### src/rtl/rv_pkg.sv
// rv_pkg: shared register-file widths and the hard-wired zero register index.
package rv_pkg;
  localparam int REG_ADDR_W = 5;
  localparam int XLEN = 32;
  typedef logic [REG_ADDR_W-1:0] reg_addr_t;
  typedef logic [XLEN-1:0] xlen_t;
  localparam reg_addr_t REG_ZERO = 5'd0;
endpackage

### src/rtl/rr_arbiter.sv
// rr_arbiter: combinational round-robin pick of the first request at or after ptr.
module rr_arbiter #(
  parameter int NUM_REQ = 3,
  localparam int IW = $clog2(NUM_REQ)
) (
  input  logic [NUM_REQ-1:0] req,
  input  logic [IW-1:0]      ptr,
  output logic [NUM_REQ-1:0] grant,
  output logic [IW-1:0]      grant_idx,
  output logic               any_grant
);
  logic [IW-1:0] j;
  // Walk offsets from farthest to nearest so the nearest valid request wins.
  always_comb begin
    grant = '0;
    grant_idx = '0;
    any_grant = 1'b0;
    j = '0;
    for (int k = NUM_REQ - 1; k >= 0; k--) begin
      j = IW'((int'(ptr) + k) % NUM_REQ);
      if (req[j]) begin
        grant = '0;
        grant[j] = 1'b1;
        grant_idx = j;
        any_grant = 1'b1;
      end
    end
  end
endmodule

### src/rtl/regfile_wb_arbiter.sv
// regfile_wb_arbiter: round-robin sharing of the register-file write port among writeback sources.
module regfile_wb_arbiter
  import rv_pkg::*;
#(
  parameter int NUM_REQ = 3,
  parameter int ADDR_W = REG_ADDR_W,
  parameter int DATA_W = XLEN,
  parameter int CNT_W = 16,
  localparam int GW = $clog2(NUM_REQ)
) (
  input  logic                      clk,
  input  logic                      reset,
  input  logic [NUM_REQ-1:0]        req_valid,
  output logic [NUM_REQ-1:0]        req_ready,
  input  logic [NUM_REQ*ADDR_W-1:0] req_addr,
  input  logic [NUM_REQ*DATA_W-1:0] req_data,
  output logic                      wr_en,
  output logic [ADDR_W-1:0]         wr_addr,
  output logic [DATA_W-1:0]         wr_data,
  output logic [GW-1:0]             grant_id,
  output logic [CNT_W-1:0]          contention_cnt
);
  logic [ADDR_W-1:0] addr_a [NUM_REQ];
  logic [DATA_W-1:0] data_a [NUM_REQ];
  logic [NUM_REQ-1:0] grant;
  logic [GW-1:0] rr_ptr, g;
  logic any_grant, transfer, multi;
  for (genvar i = 0; i < NUM_REQ; i++) begin : g_unpack
    assign addr_a[i] = req_addr[i*ADDR_W +: ADDR_W];
    assign data_a[i] = req_data[i*DATA_W +: DATA_W];
  end
  rr_arbiter #(.NUM_REQ(NUM_REQ)) u_arb (
    .req(req_valid),
    .ptr(rr_ptr),
    .grant(grant),
    .grant_idx(g),
    .any_grant(any_grant)
  );
  assign req_ready = reset ? '0 : grant;
  assign transfer = any_grant && !reset;
  assign multi = $countones(req_valid) > 1;
  always_ff @(posedge clk) begin
    if (reset) begin
      wr_en <= 1'b0;
      wr_addr <= '0;
      wr_data <= '0;
      grant_id <= '0;
      contention_cnt <= '0;
      rr_ptr <= '0;
    end else begin
      // x0 writes are consumed but never reach the register file.
      wr_en <= transfer && (addr_a[g] != ADDR_W'(REG_ZERO));
      if (transfer) begin
        wr_addr <= addr_a[g];
        wr_data <= data_a[g];
        grant_id <= g;
        rr_ptr <= (g == GW'(NUM_REQ - 1)) ? '0 : g + GW'(1);
      end
      if (multi && !(&contention_cnt)) contention_cnt <= contention_cnt + CNT_W'(1);
    end
  end
endmodule

### config.mk
export PLATFORM = ihp-sg13g2
export DESIGN_NAME = regfile_wb_arbiter
export DESIGN_NICKNAME = d
export VERILOG_FILES = /design/src/rtl/rv_pkg.sv /design/src/rtl/rr_arbiter.sv /design/src/rtl/regfile_wb_arbiter.sv
export SDC_FILE = /design/constraint.sdc
export NUM_CORES = 1
export LEC_CHECK = 0
export CAP_MARGIN = 20
export CORE_ASPECT_RATIO = 0.9
export CORE_MARGIN = 20
export CORE_UTILIZATION = 30
export DETAILED_ROUTE_END_ITERATION = 12
export DONT_BUFFER_PORTS = 1
export GPL_TIMING_DRIVEN = 0
export PLACE_DENSITY_LB_ADDON = 0.12
export SLEW_MARGIN = 20
export SYNTH_ARGS = -nofsm -noshare
export SYNTH_HDL_FRONTEND = slang
export SYNTH_SLANG_ARGS = --single-unit
### constraint.sdc
create_clock -name clk -period 1.1 [get_ports clk]
set_input_delay 0.165 -clock clk [delete_from_list [all_inputs] [get_ports clk]]
set_output_delay 0.165 -clock clk [all_outputs]
set_load 0.03 [all_outputs]
Word-level counts from Yosys, hierarchy flattened
Cells that the tools add are included.
- memories: 0
- bits in read-only memories: 0
- input port bits: 116
- latch bits: 0
- register bits after elaboration: 58
- memory bits (writable): 0
- multiplexer cells: 29
- magnitude comparators: 8
- shifts and indexed selects: 0
- reduce and logical (&&, ||, !) cells: 10
- multiply operators: 0
- bitwise logic cells: 1
- divide/modulo/power cells: 3
- $add $sub $neg: 6
- equality and inequality tests: 1
- operator list (kind ; count):
    32-bit binary-select mux with 2-bit select ; 1
    32-bit by 3-bit modulo with 32-bit output (second input constant) ; 2
    32-bit two-way mux ; 2
    3-bit by 3-bit modulo with 32-bit output (second input constant) ; 1
    16-bit by 1-bit adder with 16-bit output (second input constant) ; 1
    16-bit AND reduction ; 1
    3-bit two-way mux ; 4
    5-bit binary-select mux with 2-bit select ; 1
    5-bit two-way mux ; 2
    2-bit by 3-bit < comparator with 1-bit output (second input constant) ; 3
    1-bit two-way mux ; 9
    2-bit two-way mux ; 4
    1-bit binary-select mux with 2-bit select ; 3
    1-bit demux with 2-bit select ; 3
    2-bit by 1-bit greater-or-equal comparator with 1-bit output (second input constant) ; 3
    1-bit logical AND ; 6
    5-bit nonzero test ; 1
    2-bit by 1-bit adder with 3-bit output ; 1
    2-bit by 1-bit adder with 3-bit output (second input constant) ; 1
    2-bit by 2-bit adder with 3-bit output (second input constant) ; 1
    3-bit greater-or-equal comparator (second input constant) ; 1
    3-bit by 1-bit greater-than comparator with 1-bit output (second input constant) ; 1
    2-bit NOT with 3-bit output ; 1
    1-bit by 1-bit adder with 2-bit output ; 1
    other kinds (3) ; 4

Logic depth before layout (Yosys ltp)
Gate-level depths: netlist of the first run.
- depth after elaboration: 13
- gate-level depth with buffers: 9

Cells and area by module
Synthesis of the first run repeated with hierarchy kept, for this count alone.
- cells, all modules: 377
- area, all modules: 6162.7 µm²
- modules (own cells, without submodules) (module ; area each (µm²) ; cells an instance ; times used):
    regfile_wb_arbiter ; 6024.8 ; 361 ; 1
    rr_arbiter ; 137.9 ; 16 ; 1

Least setup slack after synthesis of the first run
No wires, ideal clock.
- path kind: register -> register
- from: register contention_cnt[1]
- to: register contention_cnt[12]
- period minus slack after synthesis: 1.308 ns
- setup time: 0.122 ns
- path buffers: 0
- required time: 0.978 ns
- stages on the path, launching flop included: 7
- slack: -0.208 ns
- arrival: 1.186 ns
- cells stage by stage: dfrbpq_1 -> and4_2 -> nand4_1 -> nor4_1 -> nand2_1 -> xor2_1 -> nor2_1
- cells in the longest elaborated chain, start to end: 3
- elaborated cells on any way between the ends: 4
- classes of those cells: add/sub (1); reduce/logical (3)
- ends and longest elaborated chain (what ; RTL line ; source):
    start, declared ; regfile_wb_arbiter.sv:21 ; output logic [CNT_W-1:0] contention_cnt
    start signal, assigned ; regfile_wb_arbiter.sv:59 ; if (multi && !(&contention_cnt)) contention_cnt <= contention_cnt + CNT_W'(1);
    parallel branches: the longest is 3 deep, another holds 16-bit by 1-bit adder with 16-bit output ; -- ;
Parallel ways; which one is timed is not known.
A chain may end at the register's enable or synchronous reset.

==> results.yml, run 1 <==
yosys:
  syn-cell-area_um2: 6183
  syn_avg_cell_area_um2: 14.69
  yosys_warnings: 1
  synth-seq-cells: 57
  synthCells: 421
  synth_ff_type: "dfrbpq_1"
  seq_area_frac_synth: 0.4516
  synth_cell_types: 33
critical_path:
  worstSetupEndpointType: "primary output"
  startpoint_type: "flop"
  cpPeakStageDelay_ps: 180
  r2r_slack_ps: -310
  critPathKind: "flop to primary output"
  path_cells: "buf_8 -> nand2b_2 -> a21oi_2 -> o21ai_1 -> buf_8 -> buf_16 -> buf_16 -> nor2_2"
  crit_arrival_ps: 1250
  cp_max_fo: 5
  path_delay_family: "buffers and inverters"
  critPathRequiredTime_ps: 940
  crit_slowest_cell: "dfrbpq_2"
  cp_num_buf_inv: 4
clock_network:
  cts_sinks: 57
  cts_tree: "built"
  cts_buffers: 17
  htreeDepth: 4
  insertion_delay_ps: 290
  cts_buffer_depth: 2
  clk_pin_slew_ps: 30
  root_buffer: "buf_8"
  holdBufCountCts: 0
timing:
  slew_headroom: 0.8942
  max_freq_ghz: 0.7068
  fin_worst_skew_ps: 6.426
  setup_viol: 58
  finalCritPeriodShare: 1.286
  maxSlewViolCount: 0
  hold_viol: 0
  hold_slack_ps: 56.99
  post-route-min-period_ps: 1415
  max_slew.worst_pin.slew_ps: 265.4
  rsz0062_at_grt: "yes"
  drv_fanout: 1
  fin_ws_ps: -314.9
die:
  core_area_um2: 19940
  die_h_um: 176.2
  die_w_um: 191.3
  well_tap_count: 0
  rows: 35
  dieArea_um2: 33710
  start_util: 0.3101
  ios: 175
routing:
  drtPass1Iterations: 4
  vias_per_cell: 5.610
  wl_metal4_um: 326
  wl_metal3_um: 8031
  wl_per_cell_um: 31.63
  wl_metal2_um: 10210
  wirelength_um: 18570
  antenna_left: 0
  first_iter_violations: 121
  drcViolationCount: 0
  vias: 3293
power_and_ir_drop:
  p_leak_uw: 0.7318
  power_density_nw_per_um2: 770.4
  ir_worst_vdd_mv: 25.01
global_routing:
  track_usage: 0.07363
  grt_max_degree: 17
  grt_pass1_wl_um: 27040
  grt_pass1_vias: 3562
  gr-total-overflow: 0
  antenna_found_initial: 0
final_layout:
  fill_cells: 1200
  layout.nets: 691
  instances_no_fill: 587
  synthToLayoutAreaGrowth_pct: 50.65
  fin_util: 0.4672
  n_antenna_cell: 0
  drive_above_1_share: 0.2896
status:
  violations: "fanout limit, setup timing"
  outcome: "finished, violations left"
run:
  maxCapViolCount: 0
place:
  hpwl_um: 14420
  gp_congestion: 0.5703
  place_inst: 504
  io_buffers: 0
hold_path:
  hold_path.class: "input pin to flop"
layout by cell type, fill, tap and decap left out, drive strengths merged:
cell type	synthesis	layout
mux2	3	3
buf	30	133
and2	4	4
o21ai	5	5
nor2	112	112
nand2	52	52
nand3b	3	3
nor4	2	2
and3	1	1
nand3	8	8
nor2b	6	6
a22oi	3	3
xnor2	5	5
or4	31	31
and4	3	3
a221oi	4	4
a21o	8	8
xor2	4	4
nand4	8	8
or2	3	3
inv	8	15
dfrbpq	57	57
nor3	11	11
nand2b	3	3
tiehi	1	57
a21oi	46	46
registers in the layout (all words and copies together), names as in the netlist:
register	count
wr_data	32
contention_cnt	16
wr_addr	5
grant_id	2
rr_ptr	1
wr_en	1
cells in the mapped netlist, types with 4 or more instances:
master | number | area, um2
buf_1 | 12 | 87.09
buf_2 | 12 | 108.9
xnor2_1 | 5 | 72.58
a221oi_1 | 4 | 58.06
a21o_1 | 8 | 101.6
nand3_1 | 8 | 72.58
o21ai_1 | 5 | 45.36
nor3_1 | 10 | 90.72
nand2_1 | 52 | 377.4
a21oi_1 | 45 | 408.2
nor2b_1 | 6 | 54.43
dfrbpq_1 | 57 | 2792
inv_1 | 8 | 43.55
nand4_1 | 8 | 87.09
xor2_1 | 4 | 58.06
and2_1 | 4 | 36.29
or4_1 | 31 | 450.0
nor2_1 | 112 | 812.9
buf_8 | 4 | 94.35
repair_timing:
item                       4_1_cts  5_1_grt
setup endpoints to repair       60       60
resized for setup              107       56
setup buffers                   37       22
pin swaps                       49       29
routing by layer:
| layer | up-vias | global-route usage | part of all wire |
|---|---|---|---|
| Metal1 | 1754 | - | - |
| Metal5 | - | 0 | 0.00022 |
| Metal4 | 2 | 0.0009347 | 0.018 |
| Metal3 | 51 | 0.1152 | 0.43 |
| Metal2 | 1486 | 0.1867 | 0.55 |
per-stage QoR:
| step | area, um2 | setup TNS [ps] | total power [uW] | worst slack [ps] |
|---|---|---|---|---|
| after floorplan | 6706 | -821.8 | 3565 | -144.3 |
| after global placement | 6706 | -12360 | 3710 | -282.7 |
| after detailed placement | 6902 | -31540 | 3746 | -741.4 |
| after CTS | 8872 | -12590 | 7168 | -339.8 |
| after global routing | 9315 | -15820 | 7440 | -385.4 |
| final | 9315 | -11950 | 7176 | -314.9 |
logic make-up after synthesis:
| family | after synthesis | share of synthesized area |
|---|---|---|
| compound gates | 66 | 0.1068 |
| xor+xnor | 9 | 0.02113 |
| buf+inv | 38 | 0.05869 |
| flops | 57 | 0.4516 |
| mux | 3 | 0.008803 |
| other cells | 1 | 0.001174 |
| simple gates | 247 | 0.3518 |
final timing paths:
check | startpoint | endpoint | cells after the start
max | grant_id[0]$_SDFFE_PP0P_ | req_ready[2] | 8
min | req_data[62] | wr_data[30]$_SDFFE_PP0P_ | 2
max reg2reg | grant_id[0]$_SDFFE_PP0P_ | wr_data[28]$_SDFFE_PP0P_ | 12
min reg2reg | contention_cnt[1]$_SDFFE_PP0P_ | contention_cnt[1]$_SDFFE_PP0P_ | 2
worst register-to-register path, stage delays in order (launching register included):
cell,delay [ps]
dfrbpq_2,190
buf_8,80
nand2b_2,110
a21oi_2,70
o21ai_1,140
buf_8,120
buf_16,70
buf_16,60
buf_2,80
buf_16,80
nor2_2,30
or4_1,190
a21oi_1,70
area by class of cell:
type | instances | area [um2] | area share
plain buffers | 30 | 567.9 | 0.06097
clock buffers | 24 | 800.2 | 0.08590
clock inverters | 7 | 38.10 | 0.004090
inverters | 8 | 45.36 | 0.004869
multi-input cells | 325 | 3335 | 0.3580
flip-flops and latches | 57 | 2814 | 0.3021
tie cells | 57 | 413.7 | 0.04441
repair buffers | 79 | 1301 | 0.1397
report_power, final:
| group | switching (uW) | internal, uW |
|---|---|---|
| sequential | 208 | 2980 |
| clock | 853 | 2260 |
| combinational | 374 | 499 |
Power figures use the tool's default switching activity.
==> inputs of run 2 (changes only) <==
SYNTH_HIERARCHICAL = 1   (was default)
==> run 2 against run 1 <==
Setup slack better by 37 ps. Clock power hardly changed. Sequential cell count is 1 higher. Die area is 0.25% lower. Highest routed layer is now Metal4. Wire length is 4.9% lower. Via count is 7.8% lower. Count of clock-buffer cells in the layout is 2 higher. Synthesized area is 0.32% lower. Fmax is 2.7% higher. Clock skew is 6.3 ps higher. The flow still finishes with violations (fanout limit, setup timing).
==> results.yml, run 2 <==
final_layout:
  mostFrequentLayoutCell: "tiehi"
  top_regs: "wr_data: 32 flops, contention_cnt: 16 flops, wr_addr: 5 flops"
  layout.nets: 625
  largest_register_ffs: 32
  instances_no_fill: 522
  final_cell_mix: "tiehi (58), buf_1 (49), nor2_1 (44), dfrbpq_1 (44), mux2_1 (42)"
  drive_above_1_share: 0.2088
  synthToLayoutAreaGrowth_pct: 41.62
  top_register: "wr_data"
  n_antenna_cell: 0
timing:
  fin_worst_skew_ps: 12.75
  finalCritPeriodShare: 1.252
  rsz0062_at_grt: "yes"
  hold_slack_ps: 24.54
  post-route-min-period_ps: 1378
  max_freq_ghz: 0.7259
  hold_viol: 0
  setup_viol: 58
  max_slew.worst_pin.slew_ps: 236.5
  fin_ws_ps: -277.5
  drv_fanout: 1
  slew_headroom: 0.9057
  maxSlewViolCount: 0
status:
  violations: "fanout limit, setup timing"
  outcome: "finished, violations left"
power_and_ir_drop:
  seq_power_share: 0.454
  ir_worst_vdd_mv: 12.41
  internal_power_uw: 5736
  clkPwrFrac: 0.442
  swShare: 0.1931
  p_comb_frac: 0.104
  p_sw_uw: 1373
  power_density_nw_per_um2: 814.5
  p_leak_uw: 0.7665
clock_network:
  insertion_delay_ps: 300
  root_buffer: "buf_8"
  cts_tree: "built"
  clk_pin_slew_ps: 30
  cts_sinks: 58
  cts_buffer_depth: 2
  htreeDepth: 4
  cts_buffers: 17
routing:
  antenna_left: 0
  drcViolationCount: 0
  drtPass1Iterations: 4
  wirelength_um: 17660
  wl_metal4_um: 74
  vias_per_cell: 5.818
  wl_metal2_um: 8571
  first_iter_violations: 133
  wl_metal3_um: 9013
  vias: 3037
  wl_per_cell_um: 33.83
critical_path:
  critPathKind: "flop to flop"
  critPathRequiredTime_ps: 1280
  startpoint_type: "flop"
  r2r_slack_ps: -280
  crit_arrival_ps: 1550
  worstSetupEndpointType: "flop"
  cp_max_fo: 8
global_routing:
  grt_pass1_wl_um: 25210
  grt_pass1_vias: 3228
  gr-total-overflow: 0
  grt_max_degree: 17
  track_usage: 0.07039
  antenna_found_initial: 0
die:
  dieArea_um2: 33630
  start_util: 0.3091
  die_h_um: 176.0
  die_w_um: 191.1
  core_area_um2: 19940
  ios: 175
  rows: 35
  well_tap_count: 0
yosys:
  synthCells: 377
  synth_cell_types: 29
  seq_area_frac_synth: 0.4611
  synth-seq-cells: 58
  syn_avg_cell_area_um2: 16.35
  synth.most_common_cell: "dfrbpq_1"
  syn-cell-area_um2: 6164
  synth_ff_type: "dfrbpq_1"
  synth_area_leader_cell: "dfrbpq_1"
  synth_common_cells: "dfrbpq_1 (58), nor2_1 (48), mux2_1 (42)"
  yosys_warnings: 4
  synth.area.top_cells: "dfrbpq_1 (46%), mux2_1 (12%), nor2_1 (5.7%)"
  synth_top_area_frac: 0.4611
place:
  gp_congestion: 0.6160
  io_buffers: 0
  place_inst: 459
  hpwl_um: 14310
run:
  maxCapViolCount: 0
hold_path:
  hold_path.class: "input pin to flop"
[run 2: power by group through the flow]
stage               clock (uW)  combinational [uW]  sequential [uW]
finish                    3140                 740             3230
global route              3330                 808             3240
CTS                       3210                 701             3240
detailed placement           0                 523             3260
global placement             0                 495             3260
floorplan                    0                 405             3210
[run 2: timing repair]
item	CTS	global route
hold buffers	5	0
gates resized for setup	81	28
setup buffers	34	11
setup endpoints to repair	60	60
pin swaps	47	32
endpoints found under the hold margin	5	0
[run 2: layout make-up]
class | instances | area, um2
clock inverter | 6 | 32.66
tie | 58 | 420.9
timing repair buffer | 60 | 970.7
multi-input combinational | 273 | 3103
fill | 1211 | 11210
sequential | 58 | 2867
clock buffer | 26 | 814.7
buffer | 30 | 455.4
inverter | 11 | 65.32
[run 2: routing by layer]
layer | global-route usage | up-vias | part of all wire
Metal5 | 0 | - | 0
Metal4 | 0 | 0 | 0.0042
Metal3 | 0.1287 | 20 | 0.51
Metal2 | 0.1552 | 1389 | 0.49
Metal1 | - | 1628 | -
[run 2: final timing paths]
| path | startpoint | end | cells after the start |
|---|---|---|---|
| min reg2reg | rr_ptr[1]$_SDFFE_PP0P_ | rr_ptr[1]$_SDFFE_PP0P_ | 2 |
| min | req_data[59] | wr_data[27]$_SDFFE_PP0P_ | 2 |
| max | rr_ptr[0]$_SDFFE_PP0P_ | wr_addr[3]$_SDFFE_PP0P_ | 10 |
| max reg2reg | rr_ptr[0]$_SDFFE_PP0P_ | wr_addr[3]$_SDFFE_PP0P_ | 10 |
[run 2: metrics by stage]
stage          total power [uW]    util  setup slack, ps  instance area [um2]  setup TNS (ps)
3_3_place_gp               3751  0.3364           -342.8                 6708          -14420
2_1_floorplan              3619       -           -143.2                 6708           -3733
3_5_place_dp               3781  0.3455           -773.3                 6889          -27880
5_1_grt                    7377  0.4378           -371.1                 8729          -14850
4_1_cts                    7142  0.4292           -302.9                 8559          -12080
6_report                   7110  0.4378           -277.5                 8729           -9949
[run 2: kinds of logic (layout without fill, tap and decap cells)]
family                 after synthesis  count (layout)  synth area share
muxes                               42              42            0.1237
AOI/OAI and AO/OA                   87              87            0.1589
other                                1              58          0.001178
DFF                                 58              58            0.4611
and+or+nand+nor                    144             144            0.2008
buffers and inverters               45             133           0.05447
[run 2: critical path: stages (launching register included)]
cell and delay [ps]:
dfrbpq_2 200, nor2b_2 120, o21ai_1 90, a21oi_2 100, buf_8 100, nor2b_2 180, buf_8 120, buf_16 70
a22oi_1 90, a21oi_2 80, nor2b_1 90
==> inputs of run 3 (changes only) <==
--- a/constraint.sdc
+++ b/constraint.sdc
@@ -3,2 +3,2 @@
 set_output_delay 0.165 -clock clk [all_outputs]
-set_load 0.03 [all_outputs]
+set_load 0.005 [all_outputs]
==> run 3 against run 2 <==
Sequential share of layout area down 0.63 points. Clock power about the same. The flow still finishes with violations (fanout limit, setup timing). Utilization up 0.80 points. Wire length up 3.0%. Total power down 1.5%. Register-to-register slack about the same. Sequential power down 4%. Clock skew down 4.8 ps. Non-clock buffer count up 11. Critical path depth up 2. Die area unchanged. Via count up 1.5%.
==> results.yml, run 3 (synthesis gave the netlist of run 2 again) <==
status:
  outcome: "finished, violations left"
  violations: "fanout limit, setup timing"
timing:
  max_slew.worst_pin.slew_ps: 267.0
  post-route-min-period_ps: 1391
  drv_fanout: 1
  rsz0062_at_grt: "yes"
  finalCritPeriodShare: 1.265
  fin_worst_skew_ps: 7.981
  setup_viol: 45
  finalSetupTns_ps: -8999
  hold_viol: 0
  max_freq_ghz: 0.7188
  slew_headroom: 0.8935
  maxSlewViolCount: 0
  fin_ws_ps: -291.2
clock_network:
  cts_buffer_depth: 2
  clk_pin_slew_ps: 30
  root_buffer: "buf_8"
  cts_tree: "built"
  cts_buffers: 17
  insertion_delay_ps: 300
  htreeDepth: 4
  cts_sinks: 58
final_layout:
  mostFrequentLayoutCell: "tiehi"
  synthToLayoutAreaGrowth_pct: 44.22
  top_register: "wr_data"
  n_antenna_cell: 0
  final_cell_area_um2: 8889
  top_regs: "wr_data: 32 flops, contention_cnt: 16 flops, wr_addr: 5 flops"
  final_cell_mix: "tiehi (58), buf_1 (57), dfrbpq_1 (46)"
  layout.nets: 636
  largest_register_ffs: 32
  drive_above_1_share: 0.2158
  instances_no_fill: 533
routing:
  drcViolationCount: 0
  vias: 3083
  antenna_left: 0
  drtPass1Iterations: 4
  first_iter_violations: 128
  wirelength_um: 18180
  vias_per_cell: 5.784
  wl_per_cell_um: 34.11
die:
  die_h_um: 176.0
  start_util: 0.3091
  ios: 175
  well_tap_count: 0
  dieArea_um2: 33630
  rows: 35
  core_area_um2: 19940
  die_w_um: 191.1
power_and_ir_drop:
  p_sw_uw: 1269
  ir_worst_vdd_mv: 9.969
  internal_power_uw: 5737
  swShare: 0.1811
  seq_power_share: 0.444
  power_density_nw_per_um2: 788.3
  p_comb_frac: 0.106
  clkPwrFrac: 0.450
  p_leak_uw: 0.7514
critical_path:
  startpoint_type: "flop"
  crit_arrival_ps: 1560
  worstSetupEndpointType: "flop"
  critPathKind: "flop to flop"
  path_delay_family: "buffers and inverters"
  cp.depth: 12
  cp_max_fo: 6
  r2r_start: "rr_ptr[0]$_SDFFE_PP0P_"
  cpPeakStageDelay_ps: 200
  r2r_end: "wr_data[4]$_SDFFE_PP0P_"
  crit_top_cell: "buf_8"
  path_cells: "nor2b_2 -> o21ai_1 -> a21oi_2 -> buf_2 -> buf_8 -> nor2b_2 -> buf_8 -> buf_16 -> buf_16 -> buf_8 -> a221oi_1 -> nor3_1"
  crit_slowest_cell: "dfrbpq_2"
  critPathRequiredTime_ps: 1270
  cp_num_buf_inv: 6
  r2r_cells: 12
  r2r_slack_ps: -290
hold_path:
  hold_path.class: "input pin to flop"
  holdPathStages: 2
  worstHoldStart: "req_data[59]"
  whs_endpoint: "wr_data[27]$_SDFFE_PP0P_"
place:
  gp_congestion: 0.5900
  place_inst: 459
  place_area_um2: 6871
  io_buffers: 0
  hpwl_um: 14470
global_routing:
  antenna_found_initial: 0
  track_usage: 0.07188
  gr-total-overflow: 0
  grt_pass1_vias: 3239
  grt_max_degree: 17
  grt_pass1_wl_um: 25780
run:
  maxCapViolCount: 0
[run 3: routing by layer]
layer   global-route usage  share of wire  routed length [um]  vias to the layer above
Metal1                   -              -                   -                     1647
Metal2              0.1660           0.51                9219                     1396
Metal3              0.1257           0.49                8839                       38
Metal4                   0         0.0063                 115                        2
Metal5                   0        0.00039                   7                        -
[run 3: power by group through the flow]
stage	logic (uW)	registers [uW]	clock network [uW]
2_1_floorplan	400	3090	0
3_3_place_gp	489	3140	0
3_5_place_dp	523	3140	0
4_1_cts	689	3120	3220
5_1_grt	812	3120	3320
6_report	742	3110	3150
[run 3: worst register-to-register path: stages, from the launching register on]
cell and delay (ps):
dfrbpq_2 200, nor2b_2 90, o21ai_1 110, a21oi_2 80
buf_2 90, buf_8 80, nor2b_2 90, buf_8 90
buf_16 80, buf_16 70, buf_8 70, a221oi_1 160
nor3_1 60
[run 3: cell type report]
type	instances	area (um2)
tie	58	420.9
timing repair buffer	69	1022
buffer	32	535.2
clock inverter	6	32.66
clock buffer	26	814.7
fill	1244	11050
sequential	58	2863
inverter	11	61.69
multi-input combinational	273	3139
[run 3: timing repair]
action                                  CTS  global route
resized for setup                        83            39
hold buffers                              5             0
endpoints found under the setup margin   61            60
endpoints found under the hold margin     5             0
pin swaps                                55            56
setup buffers                            42            20
[run 3: through the flow]
stage          hold slack, ps  power, uW  utilization  setup slack [ps]
2_1_floorplan           270.8       3492            -            -143.2
3_3_place_gp            279.3       3625       0.3355            -319.5
3_5_place_dp            283.2       3660       0.3446            -808.7
4_1_cts                 4.853       7022       0.4295            -314.3
5_1_grt                 15.93       7252       0.4458            -372.1
6_report                20.73       7007       0.4458            -291.2
[run 3: worst max-delay path by stage]
stage	from	end	slack, ps
floorplan	rr_ptr[0]$_SDFFE_PP0P_	wr_addr[3]$_SDFFE_PP0P_	-140
global placement	rr_ptr[0]$_SDFFE_PP0P_	wr_data[22]$_SDFFE_PP0P_	-320
detailed placement	rr_ptr[0]$_SDFFE_PP0P_	wr_data[30]$_SDFFE_PP0P_	-810
CTS	rr_ptr[0]$_SDFFE_PP0P_	wr_data[30]$_SDFFE_PP0P_	-310
global route	rr_ptr[0]$_SDFFE_PP0P_	wr_data[30]$_SDFFE_PP0P_	-370
finish	rr_ptr[0]$_SDFFE_PP0P_	wr_data[4]$_SDFFE_PP0P_	-290
